File: config.mk
export PLATFORM = asap7
export DESIGN_NAME = fp_stim_gen
export DESIGN_NICKNAME = d
export VERILOG_FILES = /design/src/rtl/fp_stim_pkg.sv /design/src/rtl/fp_stim_lfsr.sv /design/src/rtl/fp_stim_gen.sv
export SDC_FILE = /design/constraint.sdc
export NUM_CORES = 1
export LEC_CHECK = 0
export BUFFER_PORTS_ARGS = -buffer_cell BUFx2_ASAP7_75t_R
export CAP_MARGIN = 20
export CELL_PAD_IN_SITES_DETAIL_PLACEMENT = 1
export CELL_PAD_IN_SITES_GLOBAL_PLACEMENT = 1
export CORE_ASPECT_RATIO = 0.5
export CORE_UTILIZATION = 40
export CORNER = BC
export CTS_BUF_LIST = BUFx4_ASAP7_75t_R
export DETAILED_ROUTE_END_ITERATION = 10
export PLACE_DENSITY_LB_ADDON = 0.05
export SETUP_SLACK_MARGIN = 40.0
export SLEW_MARGIN = 20
export SYNTH_ARGS = -nofsm -noshare
export SYNTH_HDL_FRONTEND = slang
export SYNTH_SLANG_ARGS = --single-unit
File: constraint.sdc
# times in ps, capacitances in fF
create_clock -name clk -period 1110 [get_ports clk]
set_clock_uncertainty 5 [all_clocks]
set_input_delay 166.5 -clock clk [delete_from_list [all_inputs] [get_ports clk]]
set_output_delay 166.5 -clock clk [all_outputs]
set_load 5 [all_outputs]
File: src/rtl/fp_stim_pkg.sv
// rtl/fp_stim_pkg.sv - shared types, LFSR polynomial and FP special-value constructors
package fp_stim_pkg;

   localparam int FP_MAX_W = 128;
   // Right-shifting Galois taps for x^32 + x^22 + x^2 + x + 1
   localparam logic [31:0] LFSR_POLY = 32'h8020_0003;

   typedef enum logic [3:0] {
      MODE_ZERO           = 4'd0,
      MODE_QNAN           = 4'd1,
      MODE_POS_INF        = 4'd2,
      MODE_NEG_INF        = 4'd3,
      MODE_MAX_POS        = 4'd4,
      MODE_MAX_NEG        = 4'd5,
      MODE_MIN_NORM_POS   = 4'd6,
      MODE_MIN_NORM_NEG   = 4'd7,
      MODE_MIN_DENORM_POS = 4'd8,
      MODE_MIN_DENORM_NEG = 4'd9,
      MODE_RANDOM         = 4'd10,
      MODE_NEAR_ONE       = 4'd11,
      MODE_FIXED_ONE      = 4'd12
   } fp_mode_e;

   typedef enum logic [1:0] {
      OP_ADD    = 2'd0,
      OP_SUB    = 2'd1,
      OP_RANDOM = 2'd2,
      OP_ALT    = 2'd3
   } op_mode_e;

   typedef enum logic [1:0] {
      ORD_NONE   = 2'd0,
      ORD_A_GT_B = 2'd1,
      ORD_A_LT_B = 2'd2
   } order_e;

   typedef enum logic [1:0] {
      ST_IDLE = 2'd0,
      ST_RUN  = 2'd1,
      ST_DONE = 2'd2
   } state_e;

   function automatic logic [31:0] lfsr_step(input logic [31:0] s);
      lfsr_step = {1'b0, s[31:1]} ^ (s[0] ? LFSR_POLY : 32'h0);
   endfunction

   function automatic logic [FP_MAX_W-1:0] fp_mask(input int n);
      fp_mask = (FP_MAX_W'(1) << n) - FP_MAX_W'(1);
   endfunction

   function automatic logic [FP_MAX_W-1:0] fp_pack(input logic s,
                                                   input logic [FP_MAX_W-1:0] e,
                                                   input logic [FP_MAX_W-1:0] m,
                                                   input int eb, input int mb);
      fp_pack = ({{(FP_MAX_W-1){1'b0}}, s} << (eb + mb))
              | ((e & fp_mask(eb)) << mb)
              | (m & fp_mask(mb));
   endfunction

   function automatic logic [FP_MAX_W-1:0] fp_special(input logic [3:0] mode,
                                                      input logic [FP_MAX_W-1:0] rnd,
                                                      input int eb, input int mb);
      logic [FP_MAX_W-1:0] one;
      logic [FP_MAX_W-1:0] ones_e;
      one    = FP_MAX_W'(1);
      ones_e = fp_mask(eb);
      fp_special = '0;
      case (mode)
         MODE_QNAN:           fp_special = fp_pack(1'b0, ones_e, one << (mb - 1), eb, mb);
         MODE_POS_INF:        fp_special = fp_pack(1'b0, ones_e, '0, eb, mb);
         MODE_NEG_INF:        fp_special = fp_pack(1'b1, ones_e, '0, eb, mb);
         MODE_MAX_POS:        fp_special = fp_pack(1'b0, ones_e - one, fp_mask(mb), eb, mb);
         MODE_MAX_NEG:        fp_special = fp_pack(1'b1, ones_e - one, fp_mask(mb), eb, mb);
         MODE_MIN_NORM_POS:   fp_special = fp_pack(1'b0, one, '0, eb, mb);
         MODE_MIN_NORM_NEG:   fp_special = fp_pack(1'b1, one, '0, eb, mb);
         MODE_MIN_DENORM_POS: fp_special = fp_pack(1'b0, '0, one, eb, mb);
         MODE_MIN_DENORM_NEG: fp_special = fp_pack(1'b1, '0, one, eb, mb);
         MODE_RANDOM:         fp_special = rnd;
         MODE_NEAR_ONE:       fp_special = fp_pack(1'b0, (one << (eb - 1)) | (rnd & FP_MAX_W'(3)),
                                                   (rnd & FP_MAX_W'(7)) << (mb - 3), eb, mb);
         MODE_FIXED_ONE:      fp_special = fp_pack(1'b0, fp_mask(eb - 1), '0, eb, mb);
         default:             fp_special = '0;
      endcase
   endfunction

endpackage

File: src/rtl/fp_stim_lfsr.sv
// rtl/fp_stim_lfsr.sv - Galois LFSR exposing the next NSTATES successive states
module fp_stim_lfsr
   import fp_stim_pkg::*;
#(
   parameter logic [31:0] SEED    = 32'h1,
   parameter int          NSTATES = 2
)(
   input  logic                      clk,
   input  logic                      rst_n,
   input  logic                      i_load,
   input  logic [31:0]               i_seed,
   input  logic                      i_advance,
   output logic [NSTATES-1:0][31:0]  o_chain
);

   logic [31:0] r_state;
   logic [31:0] w_seed_eff;
   logic [31:0] w_src;
   logic [31:0] w_walk;

   // A zero seed would lock the register, so it falls back to SEED
   assign w_seed_eff = (i_seed == 32'h0) ? SEED : i_seed;
   assign w_src      = i_load ? w_seed_eff : r_state;

   always_comb begin
      w_walk  = w_src;
      o_chain = '0;
      for (int i = 0; i < NSTATES; i++) begin
         o_chain[i] = w_walk;
         w_walk     = lfsr_step(w_walk);
      end
   end

   always_ff @(posedge clk or negedge rst_n) begin
      if (!rst_n)
         r_state <= SEED;
      else if (i_advance)
         r_state <= w_walk;
      else if (i_load)
         r_state <= w_seed_eff;
   end

endmodule

File: src/rtl/fp_stim_gen.sv
// rtl/fp_stim_gen.sv - floating-point operand pair stimulus generator
module fp_stim_gen
   import fp_stim_pkg::*;
#(
   parameter int          WIDTH     = 32,
   parameter int          EXP_BITS  = 8,
   parameter int          MANT_BITS = 23,
   parameter logic [31:0] SEED      = 32'h1
)(
   input  logic             clk,
   input  logic             rst_n,
   input  logic             start,
   input  logic             abort,
   input  logic [3:0]       mode_a,
   input  logic [3:0]       mode_b,
   input  logic [1:0]       op_mode,
   input  logic [1:0]       order,
   input  logic [15:0]      burst_len,
   input  logic             seed_load,
   input  logic [31:0]      seed,
   output logic             out_valid,
   input  logic             out_ready,
   output logic [WIDTH-1:0] a,
   output logic [WIDTH-1:0] b,
   output logic             operation_select,
   output logic             busy,
   output logic             done
);

   localparam int NW = (WIDTH + 31) / 32;

   generate
      if (WIDTH != 1 + EXP_BITS + MANT_BITS || WIDTH > FP_MAX_W || EXP_BITS < 2 || MANT_BITS < 3) begin : g_bad_cfg
         $error("fp_stim_gen: WIDTH must equal 1+EXP_BITS+MANT_BITS and fit FP_MAX_W");
      end
   endgenerate

   state_e              r_state, w_state_nxt;
   logic [3:0]          r_mode_a, r_mode_b;
   logic [1:0]          r_op_mode, r_order;
   logic [15:0]         r_len, r_cnt;
   logic                r_valid, r_opsel;
   logic [WIDTH-1:0]    r_a, r_b;

   logic                w_idle, w_accept, w_last, w_gen, w_load, w_swap, w_opsel_nxt;
   logic [3:0]          w_ma, w_mb;
   logic [1:0]          w_opm, w_ord;
   logic [2*NW-1:0][31:0] w_chain;
   logic [FP_MAX_W-1:0] w_rnd_a, w_rnd_b;
   logic [WIDTH-1:0]    w_a_raw, w_b_raw, w_a_nxt, w_b_nxt;

   assign w_idle   = (r_state == ST_IDLE);
   assign w_load   = w_idle & seed_load;
   assign w_accept = r_valid & out_ready;
   assign w_last   = (r_len != 16'd0) && (r_cnt == r_len - 16'd1);

   // Configuration comes straight from the ports on the start cycle, then from the held copy
   assign w_ma  = w_idle ? mode_a  : r_mode_a;
   assign w_mb  = w_idle ? mode_b  : r_mode_b;
   assign w_opm = w_idle ? op_mode : r_op_mode;
   assign w_ord = w_idle ? order   : r_order;

   fp_stim_lfsr #(
      .SEED    (SEED),
      .NSTATES (2 * NW)
   ) u_lfsr (
      .clk       (clk),
      .rst_n     (rst_n),
      .i_load    (w_load),
      .i_seed    (seed),
      .i_advance (w_gen),
      .o_chain   (w_chain)
   );

   always_comb begin
      w_state_nxt = r_state;
      w_gen       = 1'b0;
      case (r_state)
         ST_IDLE: begin
            if (start) begin
               w_state_nxt = ST_RUN;
               w_gen       = 1'b1;
            end
         end
         ST_RUN: begin
            if (abort)
               w_state_nxt = ST_IDLE;
            else if (w_accept && w_last)
               w_state_nxt = ST_DONE;
            else if (w_accept)
               w_gen = 1'b1;
         end
         ST_DONE: w_state_nxt = ST_IDLE;
         default: w_state_nxt = ST_IDLE;
      endcase
   end

   always_comb begin
      w_rnd_a = '0;
      w_rnd_b = '0;
      for (int i = 0; i < NW; i++) begin
         w_rnd_a[i*32 +: 32] = w_chain[i];
         w_rnd_b[i*32 +: 32] = w_chain[NW+i];
      end
   end

   always_comb begin
      w_a_raw = WIDTH'(fp_special(w_ma, w_rnd_a, EXP_BITS, MANT_BITS));
      w_b_raw = WIDTH'(fp_special(w_mb, w_rnd_b, EXP_BITS, MANT_BITS));
      w_swap  = 1'b0;
      case (w_ord)
         ORD_A_GT_B: w_swap = (w_a_raw < w_b_raw);
         ORD_A_LT_B: w_swap = (w_a_raw > w_b_raw);
         default:    w_swap = 1'b0;
      endcase
      w_a_nxt = w_swap ? w_b_raw : w_a_raw;
      w_b_nxt = w_swap ? w_a_raw : w_b_raw;
      case (w_opm)
         OP_ADD:    w_opsel_nxt = 1'b0;
         OP_SUB:    w_opsel_nxt = 1'b1;
         OP_RANDOM: w_opsel_nxt = w_rnd_b[0];
         default:   w_opsel_nxt = w_idle ? 1'b0 : ~r_opsel;
      endcase
   end

   always_ff @(posedge clk or negedge rst_n) begin
      if (!rst_n)
         r_state <= ST_IDLE;
      else
         r_state <= w_state_nxt;
   end

   always_ff @(posedge clk or negedge rst_n) begin
      if (!rst_n) begin
         r_mode_a  <= '0;
         r_mode_b  <= '0;
         r_op_mode <= '0;
         r_order   <= '0;
         r_len     <= '0;
         r_cnt     <= '0;
         r_valid   <= 1'b0;
         r_opsel   <= 1'b0;
         r_a       <= '0;
         r_b       <= '0;
      end else begin
         r_valid <= (w_state_nxt == ST_RUN);
         if (w_idle && start) begin
            r_mode_a  <= mode_a;
            r_mode_b  <= mode_b;
            r_op_mode <= op_mode;
            r_order   <= order;
            r_len     <= burst_len;
            r_cnt     <= '0;
         end else if (r_state == ST_RUN && w_accept && !abort && r_cnt != 16'hFFFF) begin
            r_cnt <= r_cnt + 16'd1;
         end
         if (w_gen) begin
            r_a     <= w_a_nxt;
            r_b     <= w_b_nxt;
            r_opsel <= w_opsel_nxt;
         end
      end
   end

   assign out_valid        = r_valid;
   assign a                = r_a;
   assign b                = r_b;
   assign operation_select = r_opsel;
   assign busy             = (r_state != ST_IDLE);
   assign done             = (r_state == ST_DONE);

endmodule

==> run summary, run 1 <==
Initial Util - 40.3%
die area - 472 µm²
crit path max fanout - 48
diode count - 0
IO Pins - 134
layout cell share with drive strength beyond 1 - 32.4%
VDD IR max - 0.00131 V
RSZ-0062 raised after global routing - false
Synth top area share - 35.2%
min Tclk post-route - 669 ps
relative slew slack - 34.2%
Max Clk Rate - 1490 MHz
latest clock arrival within the worst-skew pair - 59 ps
total global-route track usage - 10.1%
GRT Residual Overflow - 0
initial DRC count - 273
M3 WL post-DR - 1.89 mm
detailed-route wire length per cell - 2.60 µm
Clock Root Buffer - BUFx4
Leak - 86.5 nW
Least-Margin Pin Slew - 211 ps
max_cap viols - 0
post-place instance area - 168 µm²
Power Density - 6350 nW/µm²
library cells used by synthesis - 49
Synth Warn # - 1
count leader, synth - AO21x1
Main synth FF type - DFFASRHQNx1
Final Util - 44.9%
CP Launch Type - register
Hold Vio Cnt, Final - 0
CTS clk-pin slew, worst paths - 19 ps
M2 wire length - 1.67 mm
worst hold path class - register to register
cell area after layout - 171 µm²
Area Growth Syn to Fin - 11.4%
final setup violation count - 0
Setup Fix Bufs, Post-CTS - 0
Die W - 29.7 µm
Worst EP required - 1147 ps
Yosys top cell by area - DFFASRHQNx1
synthesized area per cell - 0.135 µm²
GP Congestion - 0.583
top cells by count, synth - AO21x1 (149), DFFASRHQNx1 (143), INVx1 (103)
Rows - 51
fin worst setup slack - 441 ps
Longest Clk Path Bufs - 2
setup_tns - 0 ps
crit end category - register
Total Routed Length - 3.93 mm
Async SR Flop Fraction - 100%
share of the clock period used by the worst path - 60.3%
CTS Buf Count - 17
post-synthesis sequential area ratio - 35.2%
Final ANT Viol Nets - 0
pre-CTS setup slack - 409 ps
M4 Wirelength - 245 µm
vias in the first global route - 11134
largest net degree at the start of global routing - 114
Filler cells - 2519
# resized after CTS - 0
port buffer count - 133
Yosys reg bits - 143
mapped cell area - 154 µm²
CP Data Arrival Time - 707 ps
Setup CP Type - register to register
DRC - 0
core area - 381 µm²
detailed placement HPWL - 2.91 mm
first-pass GRT wire length - 6.07 mm
Final nets - 1440
CTS tree - built
outcome - complete, no violations
PnR Total Power - 1.09 mW
Vias per Instance - 7.81
H-Tree Depth - 4
clk sink count - 143
DR vias - 11804
1st-pass router iterations - 4
Die Height - 15.9 µm
synthesized instance count - 1137
Post-CTS Hold Buffers - 0
Slew Limit Fails - 0
synth top area cells - DFFASRHQNx1 (35%), AO21x1 (8.5%), AND2x2 (5.2%), OA21x2 (4.5%), NAND2x1 (4.0%)
layer usage:
metal,up-vias,track usage (%),share of wire [%]
M7,-,0,0
M6,0,0,0
M5,0,2.26,3.2
M4,123,2.28,6.2
M3,575,20.3,48
M2,6778,24.5,43
M1,4328,-,-
through the flow:
stage,instances,hold slack (ps)
finish,1512,33.7
global placement,1479,33.6
detailed placement,1480,33.7
CTS,1509,33.8
global route,1512,34.5
floorplan,1279,32.2
power breakdown:
group	switching [mW]	total, mW	leakage (nW)	internal [mW]
combinational	0.359	0.647	68.2	0.288
sequential	0.0529	0.322	16.3	0.269
clock	0.0713	0.119	1.97	0.0481
layout make-up:
cell class / count / area [µm²] / area share (%)
inverters: 105 / 4.65 / 2.71
well taps: 128 / 3.73 / 2.18
tie cells: 143 / 6.25 / 3.65
repair buffers: 144 / 11.6 / 6.79
flip-flops and latches: 143 / 54.2 / 31.6
clock inverters: 8 / 0.569 / 0.332
multi-input cells: 820 / 88.2 / 51.5
clock buffers: 21 / 2.14 / 1.25
critical path, stage by stage (launching register included):
cell         delay [ps]
DFFASRHQNx1         100
AND2x4               35
INVx4                20
OR3x1                34
AOI21x1              45
BUFx12               37
AO21x1               27
XOR2x2               28
AND3x1               19
AND4x1               24
AND3x1               23
AO21x1               20
AO211x2              24
AOI21x1              36
BUFx3                50
NAND2x1              51
OA211x2              30
kinds of logic after synthesis:
kind of cell	count (synthesis)	share of synthesized area (%)
other cells	1	0.0284
flops	143	35.2
fa+ha+maj	6	0.512
compound gates	396	29.9
buf+inv	173	7.40
simple gates	376	22.6
xor+xnor	42	4.39
cell usage in the layout, fill, tap and decap left out, types with 5 or more instances in the layout:
cell,n
AO21x1,149
OR4x1,11
NOR2x1,60
AOI221x1,20
AOI211x1,9
AND3x1,45
XOR2x2,14
XNOR2x2,27
AOI21x1,17
OAI21x1,19
BUFx4,21
OA211x2,20
OAI22x1,34
TIEHIx1,143
INVx2,5
OA21x2,68
OR2x2,21
AO22x1,8
INVx1,103
AND4x1,16
DFFASRHQNx1,143
AOI22x1,16
MAJx2,6
AO221x1,8
AND2x2,91
NAND2x1,71
AO32x1,8
BUFx3,6
OR3x1,42
BUFx2,132
worst paths after layout:
path | start | to | slack [ps] | cells after the start
min in group asynchronous | rst_n | b[21]$_DFFE_PN0P_ | 109 | 1
worst max-delay path | r_state[1]$_DFF_PN0_ | a[2]$_DFFE_PN0P_ | 441 | 16
worst min register to register | b[28]$_DFFE_PN0P_ | b[28]$_DFFE_PN0P_ | 34 | 1
max in group asynchronous | rst_n | r_cnt[13]$_DFFE_PN0P_ | 838 | 4
worst max register to register | r_state[1]$_DFF_PN0_ | a[2]$_DFFE_PN0P_ | 441 | 16
worst min-delay path | b[28]$_DFFE_PN0P_ | b[28]$_DFFE_PN0P_ | 34 | 1
flip-flops by register name, indices dropped and copies added (netlist names):
| register | flops |
|---|---|
| a | 32 |
| b | 32 |
| u_lfsr.r_state | 32 |
| r_cnt | 16 |
| r_len | 16 |
| r_mode_a | 4 |
| r_mode_b | 4 |
| r_op_mode | 2 |
| r_order | 2 |
| r_state | 2 |
| operation_select | 1 |
No activity file was read; power rests on OpenSTA's default activity.
==> run 2: changes to the inputs <==
Clock period 1110 ps to 573 ps, I/O delays scaled along.
==> run 2 against run 1 <==
Effect of this change: clock-buffer cell count decreased by 2; clock power increased by 110%; first-iteration DRC count decreased by 16%; final cell count rose by 1.3%.
==> run summary, run 2 (synthesis results as in run 1) <==
Setup CP Type - register to register
port buffer count - 133
IO Pins - 134
first-pass GRT wire length - 6.12 mm
Die W - 29.7 µm
GRT Residual Overflow - 0
CTS Buf Count - 17
clk sink count - 143
Final nets - 1456
core area - 381 µm²
Longest Clk Path Bufs - 2
Worst EP required - 614 ps
largest net degree at the start of global routing - 68
reg2reg setup slack - 54 ps
Vias per Instance - 7.85
relative slew slack - 41.2%
Rows - 51
Die Height - 15.9 µm
detailed placement HPWL - 3.05 mm
CP endpoint - a[4]$_DFFE_PN0P_
Leak - 87.8 nW
initial DRC count - 228
Filler cells - 2512
CP Launch Type - register
Slew Limit Fails - 0
setup_tns - 0 ps
outcome - complete, no violations
Area Growth Syn to Fin - 12.5%
GP Congestion - 0.566
Final ANT Viol Nets - 0
RSZ-0062 raised after global routing - false
vias in the first global route - 11063
CTS tree - built
CTS clk-pin slew, worst paths - 20 ps
DR vias - 12016
commonest non-fill, non-tap cell in the layout - AO21x1
Reg-to-Reg Start - r_state[1]$_DFF_PN0_
share of the clock period used by the worst path - 90.6%
Final Util - 45.4%
min Tclk post-route - 519 ps
VDD IR max - 0.00283 V
detailed-route wire length per cell - 2.64 µm
H-Tree Depth - 4
total global-route track usage - 10.3%
CP Data Arrival Time - 560 ps
max_cap viols - 0
worst-case reg-to-reg path depth - 16
crit path max fanout - 65
diode count - 0
worst setup path startpoint - r_state[1]$_DFF_PN0_
Max Clk Rate - 1930 MHz
Total Routed Length - 4.04 mm
worst hold path class - input port to async pin
Post-CTS Hold Buffers - 0
Hold Vio Cnt, Final - 0
DRC - 0
die area - 472 µm²
most frequent cells in the layout - AO21x1 (149), DFFASRHQNx1 (143), TIEHIx1 (143)
final setup violation count - 0
1st-pass router iterations - 4
Initial Util - 40.3%
latest clock arrival within the worst-skew pair - 60 ps
Least-Margin Pin Slew - 188 ps
crit end category - register
reg2reg end - a[4]$_DFFE_PN0P_
layout cell share with drive strength beyond 1 - 33.4%
Power Density - 12300 nW/µm²
Clock Root Buffer - BUFx4
-- run 2: cell count changes in the layout (fill, tap and decap cells not counted) --
cell          before  now
NAND3x1            3    4
CKINVDCx5p33       0    1
NAND2x2            0    1
INVx5              1    5
BUFx4             21   19
BUFx16f            3    1
NAND2x1           71   70
BUFx12             1    0
BUFx3              6   20
BUFx6f             2    6
-- run 2: worst min path at each step --
stage,from,end,slack [ps],cells past startpoint
6_report,rst_n,b[18]$_DFFE_PN0P_,25,1
4_1_cts,burst_len[5],r_len[5]$_DFFE_PN0P_,26,2
5_1_grt,rst_n,b[18]$_DFFE_PN0P_,21,1
3_3_place_gp,a[1]$_DFFE_PN0P_,a[1]$_DFFE_PN0P_,34,1
2_1_floorplan,b[29]$_DFFE_PN0P_,b[29]$_DFFE_PN0P_,32,1
3_5_place_dp,b[26]$_DFFE_PN0P_,b[26]$_DFFE_PN0P_,34,1
-- run 2: area by class of cell --
type	instances	area [µm²]	area share, %
clock buffer	19	1.94	1.12
tap	128	3.73	2.16
clock inverter	13	1.30	0.750
timing repair buffer	159	12.6	7.26
multi-input combinational	821	88.4	51.1
tie	143	6.25	3.61
inverter	105	4.65	2.69
sequential	143	54.2	31.3
-- run 2: critical path, stage by stage, from the launching register on --
cell and delay [ps]:
DFFASRHQNx1 47, BUFx3 33, AND4x1 31, AOI21x1 13
AOI21x1 52, BUFx3 33, AO21x1 26, AO22x1 25
AND3x1 19, AO21x1 15, AO221x1 22, AO21x1 18
AO211x2 24, AOI21x1 9, BUFx6f 27, NAND3x1 34
OA211x2 24
-- run 2: power breakdown --
group | internal (mW) | total [mW] | switching [mW]
registers | 0.520 | 0.621 | 0.101
logic | 0.556 | 1.26 | 0.707
clock network | 0.0924 | 0.248 | 0.156
-- run 2: what timing repair did --
item	in CTS	in global routing
endpoints found under the setup margin	0	9
gates resized for setup	0	1
setup buffers	0	0
-- run 2: metrics by stage --
step,power [mW],hold slack (ps),std cells,instance area (µm²),worst slack (ps)
2_1_floorplan,1.68,32.2,1279,160,141
3_3_place_gp,1.88,33.6,1497,169,50.1
3_5_place_dp,1.89,33.6,1497,169,46.1
4_1_cts,2.14,25.5,1529,173,57.6
5_1_grt,2.21,20.6,1531,173,41.8
6_report,2.13,24.6,1531,173,53.7
-- run 2: routing by layer --
metal,global-route usage (%),wire (µm),vias up
M5,2.35,128,0
M3,20.5,1920,612
M2,25.0,1710,6918
M6,0,0,0
M1,-,-,4365
M4,2.46,276,121
M7,0,0,-
==> run 3: changes to the inputs <==
Settings changed: RECOVER_POWER from default to 50.
==> run 3 against run 2 <==
Effect of this change: non-clock buffer count did not move; routed wire length rose by 0.27%; die area unchanged; design area decreased by 0.21%; critical path type unchanged; total power barely moved.
==> run summary, run 3 (synthesis results as in run 1) <==
VDD IR max - 0.00282 V
H-Tree Depth - 4
Reg-to-Reg Start - r_state[0]$_DFF_PN0_
Die W - 29.7 µm
CP Cell Sequence - BUFx2 -> NAND3x2 -> BUFx6f -> NAND2x1 -> OA21x2 -> AO21x1 -> XOR2x2 -> AND3x1 -> AND4x1 -> AND3x1 -> AO21x1 -> AO211x2 -> AOI21x1 -> BUFx6f -> NAND3x1 -> OA211x2
outcome - complete, no violations
post-place instance area - 169 µm²
setup_tns - 0 ps
Final nets - 1456
Max Clk Rate - 1900 MHz
reg2reg setup slack - 47 ps
Worst EP required - 614 ps
RSZ-0062 raised after global routing - false
diode count - 0
Leak - 87.4 nW
Vias per Instance - 7.85
GP Congestion - 0.566
detailed-route wire length per cell - 2.65 µm
final setup violation count - 0
die area - 472 µm²
crit end category - register
Hold Path Depth - 2
port buffer count - 133
layout cell share with drive strength beyond 1 - 33.4%
CTS tree - built
max_cap viols - 0
total global-route track usage - 10.3%
first-pass GRT wire length - 6.12 mm
IO Pins - 134
Least-Margin Pin Slew - 188 ps
cell area after layout - 173 µm²
worst-case reg-to-reg path depth - 16
relative slew slack - 41.2%
largest net degree at the start of global routing - 68
GRT Residual Overflow - 0
detailed placement HPWL - 3.05 mm
latest clock arrival within the worst-skew pair - 60 ps
min Tclk post-route - 526 ps
initial DRC count - 248
Rows - 51
most frequent cells in the layout - AO21x1 (149), DFFASRHQNx1 (143), TIEHIx1 (143)
share of the clock period used by the worst path - 91.7%
Slew Limit Fails - 0
Hold Path Origin - burst_len[4]
worst path bufs/invs - 3
vias in the first global route - 11063
CP Launch Type - register
Top delay family on crit path - simple AND/OR/NAND/NOR gates
Final ANT Viol Nets - 0
Critical-path top delay cell - DFFASRHQNx1
commonest non-fill, non-tap cell in the layout - AO21x1
Clock Root Buffer - BUFx4
Die Height - 15.9 µm
Initial Util - 40.3%
Hold Vio Cnt, Final - 0
DRC - 0
max incr delay on CP - 46 ps
Setup CP Type - register to register
Longest Clk Path Bufs - 2
Hold Path End - r_len[4]$_DFFE_PN0P_
final hold slack - 31.2 ps
DR vias - 12022
reg2reg end - a[4]$_DFFE_PN0P_
Setup Fix Bufs, Post-CTS - 0
Power Density - 12300 nW/µm²
clk sink count - 143
CP Data Arrival Time - 567 ps
Area Growth Syn to Fin - 12.3%
crit path max fanout - 65
worst hold path class - input port to register
CTS Buf Count - 17
Total Routed Length - 4.05 mm
CTS clk-pin slew, worst paths - 22 ps
1st-pass router iterations - 4
core area - 381 µm²
[run 3: worst max path at each step]
| stage | start | to | slack [ps] | cells after the start |
|---|---|---|---|---|
| floorplan | seed[29] | a[26]$_DFFE_PN0P_ | 141 | 15 |
| global placement | seed_load | a[2]$_DFFE_PN0P_ | 50 | 16 |
| detailed placement | seed_load | a[2]$_DFFE_PN0P_ | 46 | 15 |
| CTS | r_state[0]$_DFF_PN0_ | a[2]$_DFFE_PN0P_ | 58 | 16 |
| global route | r_state[0]$_DFF_PN0_ | a[2]$_DFFE_PN0P_ | 36 | 15 |
| finish | r_state[0]$_DFF_PN0_ | a[4]$_DFFE_PN0P_ | 47 | 16 |
[run 3: repair_timing]
action                     CTS  global route
gates resized for setup      0             1
hold buffers                 0             0
setup endpoints to repair    0             9
hold endpoints to repair     0             0
[run 3: power by group]
| part | switching, mW | leakage, nW | total (mW) | internal [mW] |
|---|---|---|---|---|
| Sequential | 0.101 | 16.3 | 0.621 | 0.520 |
| Clock | 0.156 | 2.24 | 0.249 | 0.0924 |
| Combinational | 0.708 | 68.8 | 1.26 | 0.555 |
| Total | 0.965 | 87.4 | 2.13 | 1.17 |
[run 3: final cells by class]
type | instances | area, µm²
flip-flops and latches | 143 | 54.2
multi-input cells | 821 | 88.4
clock inverters | 13 | 1.30
inverters | 105 | 4.65
fillers | 2513 | 209
tie cells | 143 | 6.25
well taps | 128 | 3.73
repair buffers | 159 | 12.2
clock buffers | 19 | 1.94
[run 3: metal layers]
metal | GRT usage, % | share of wire, % | routed length (µm) | up-vias
M5 | 2.35 | 3.1 | 127 | 0
M1 | - | - | - | 4365
M6 | 0 | 0 | 0 | 0
M7 | 0 | 0 | 0 | -
M3 | 20.5 | 48 | 1940 | 614
M2 | 25.0 | 42 | 1720 | 6919
M4 | 2.46 | 6.7 | 271 | 124
[run 3: per-stage QoR]
stage	util (%)	total power, mW	instances	setup WS, ps
finish	45.3	2.13	1531	47.4
CTS	45.2	2.14	1529	57.6
floorplan	-	1.68	1279	141
global route	45.3	2.21	1531	35.7
global placement	44.4	1.88	1497	50.1
detailed placement	44.4	1.89	1497	46.1
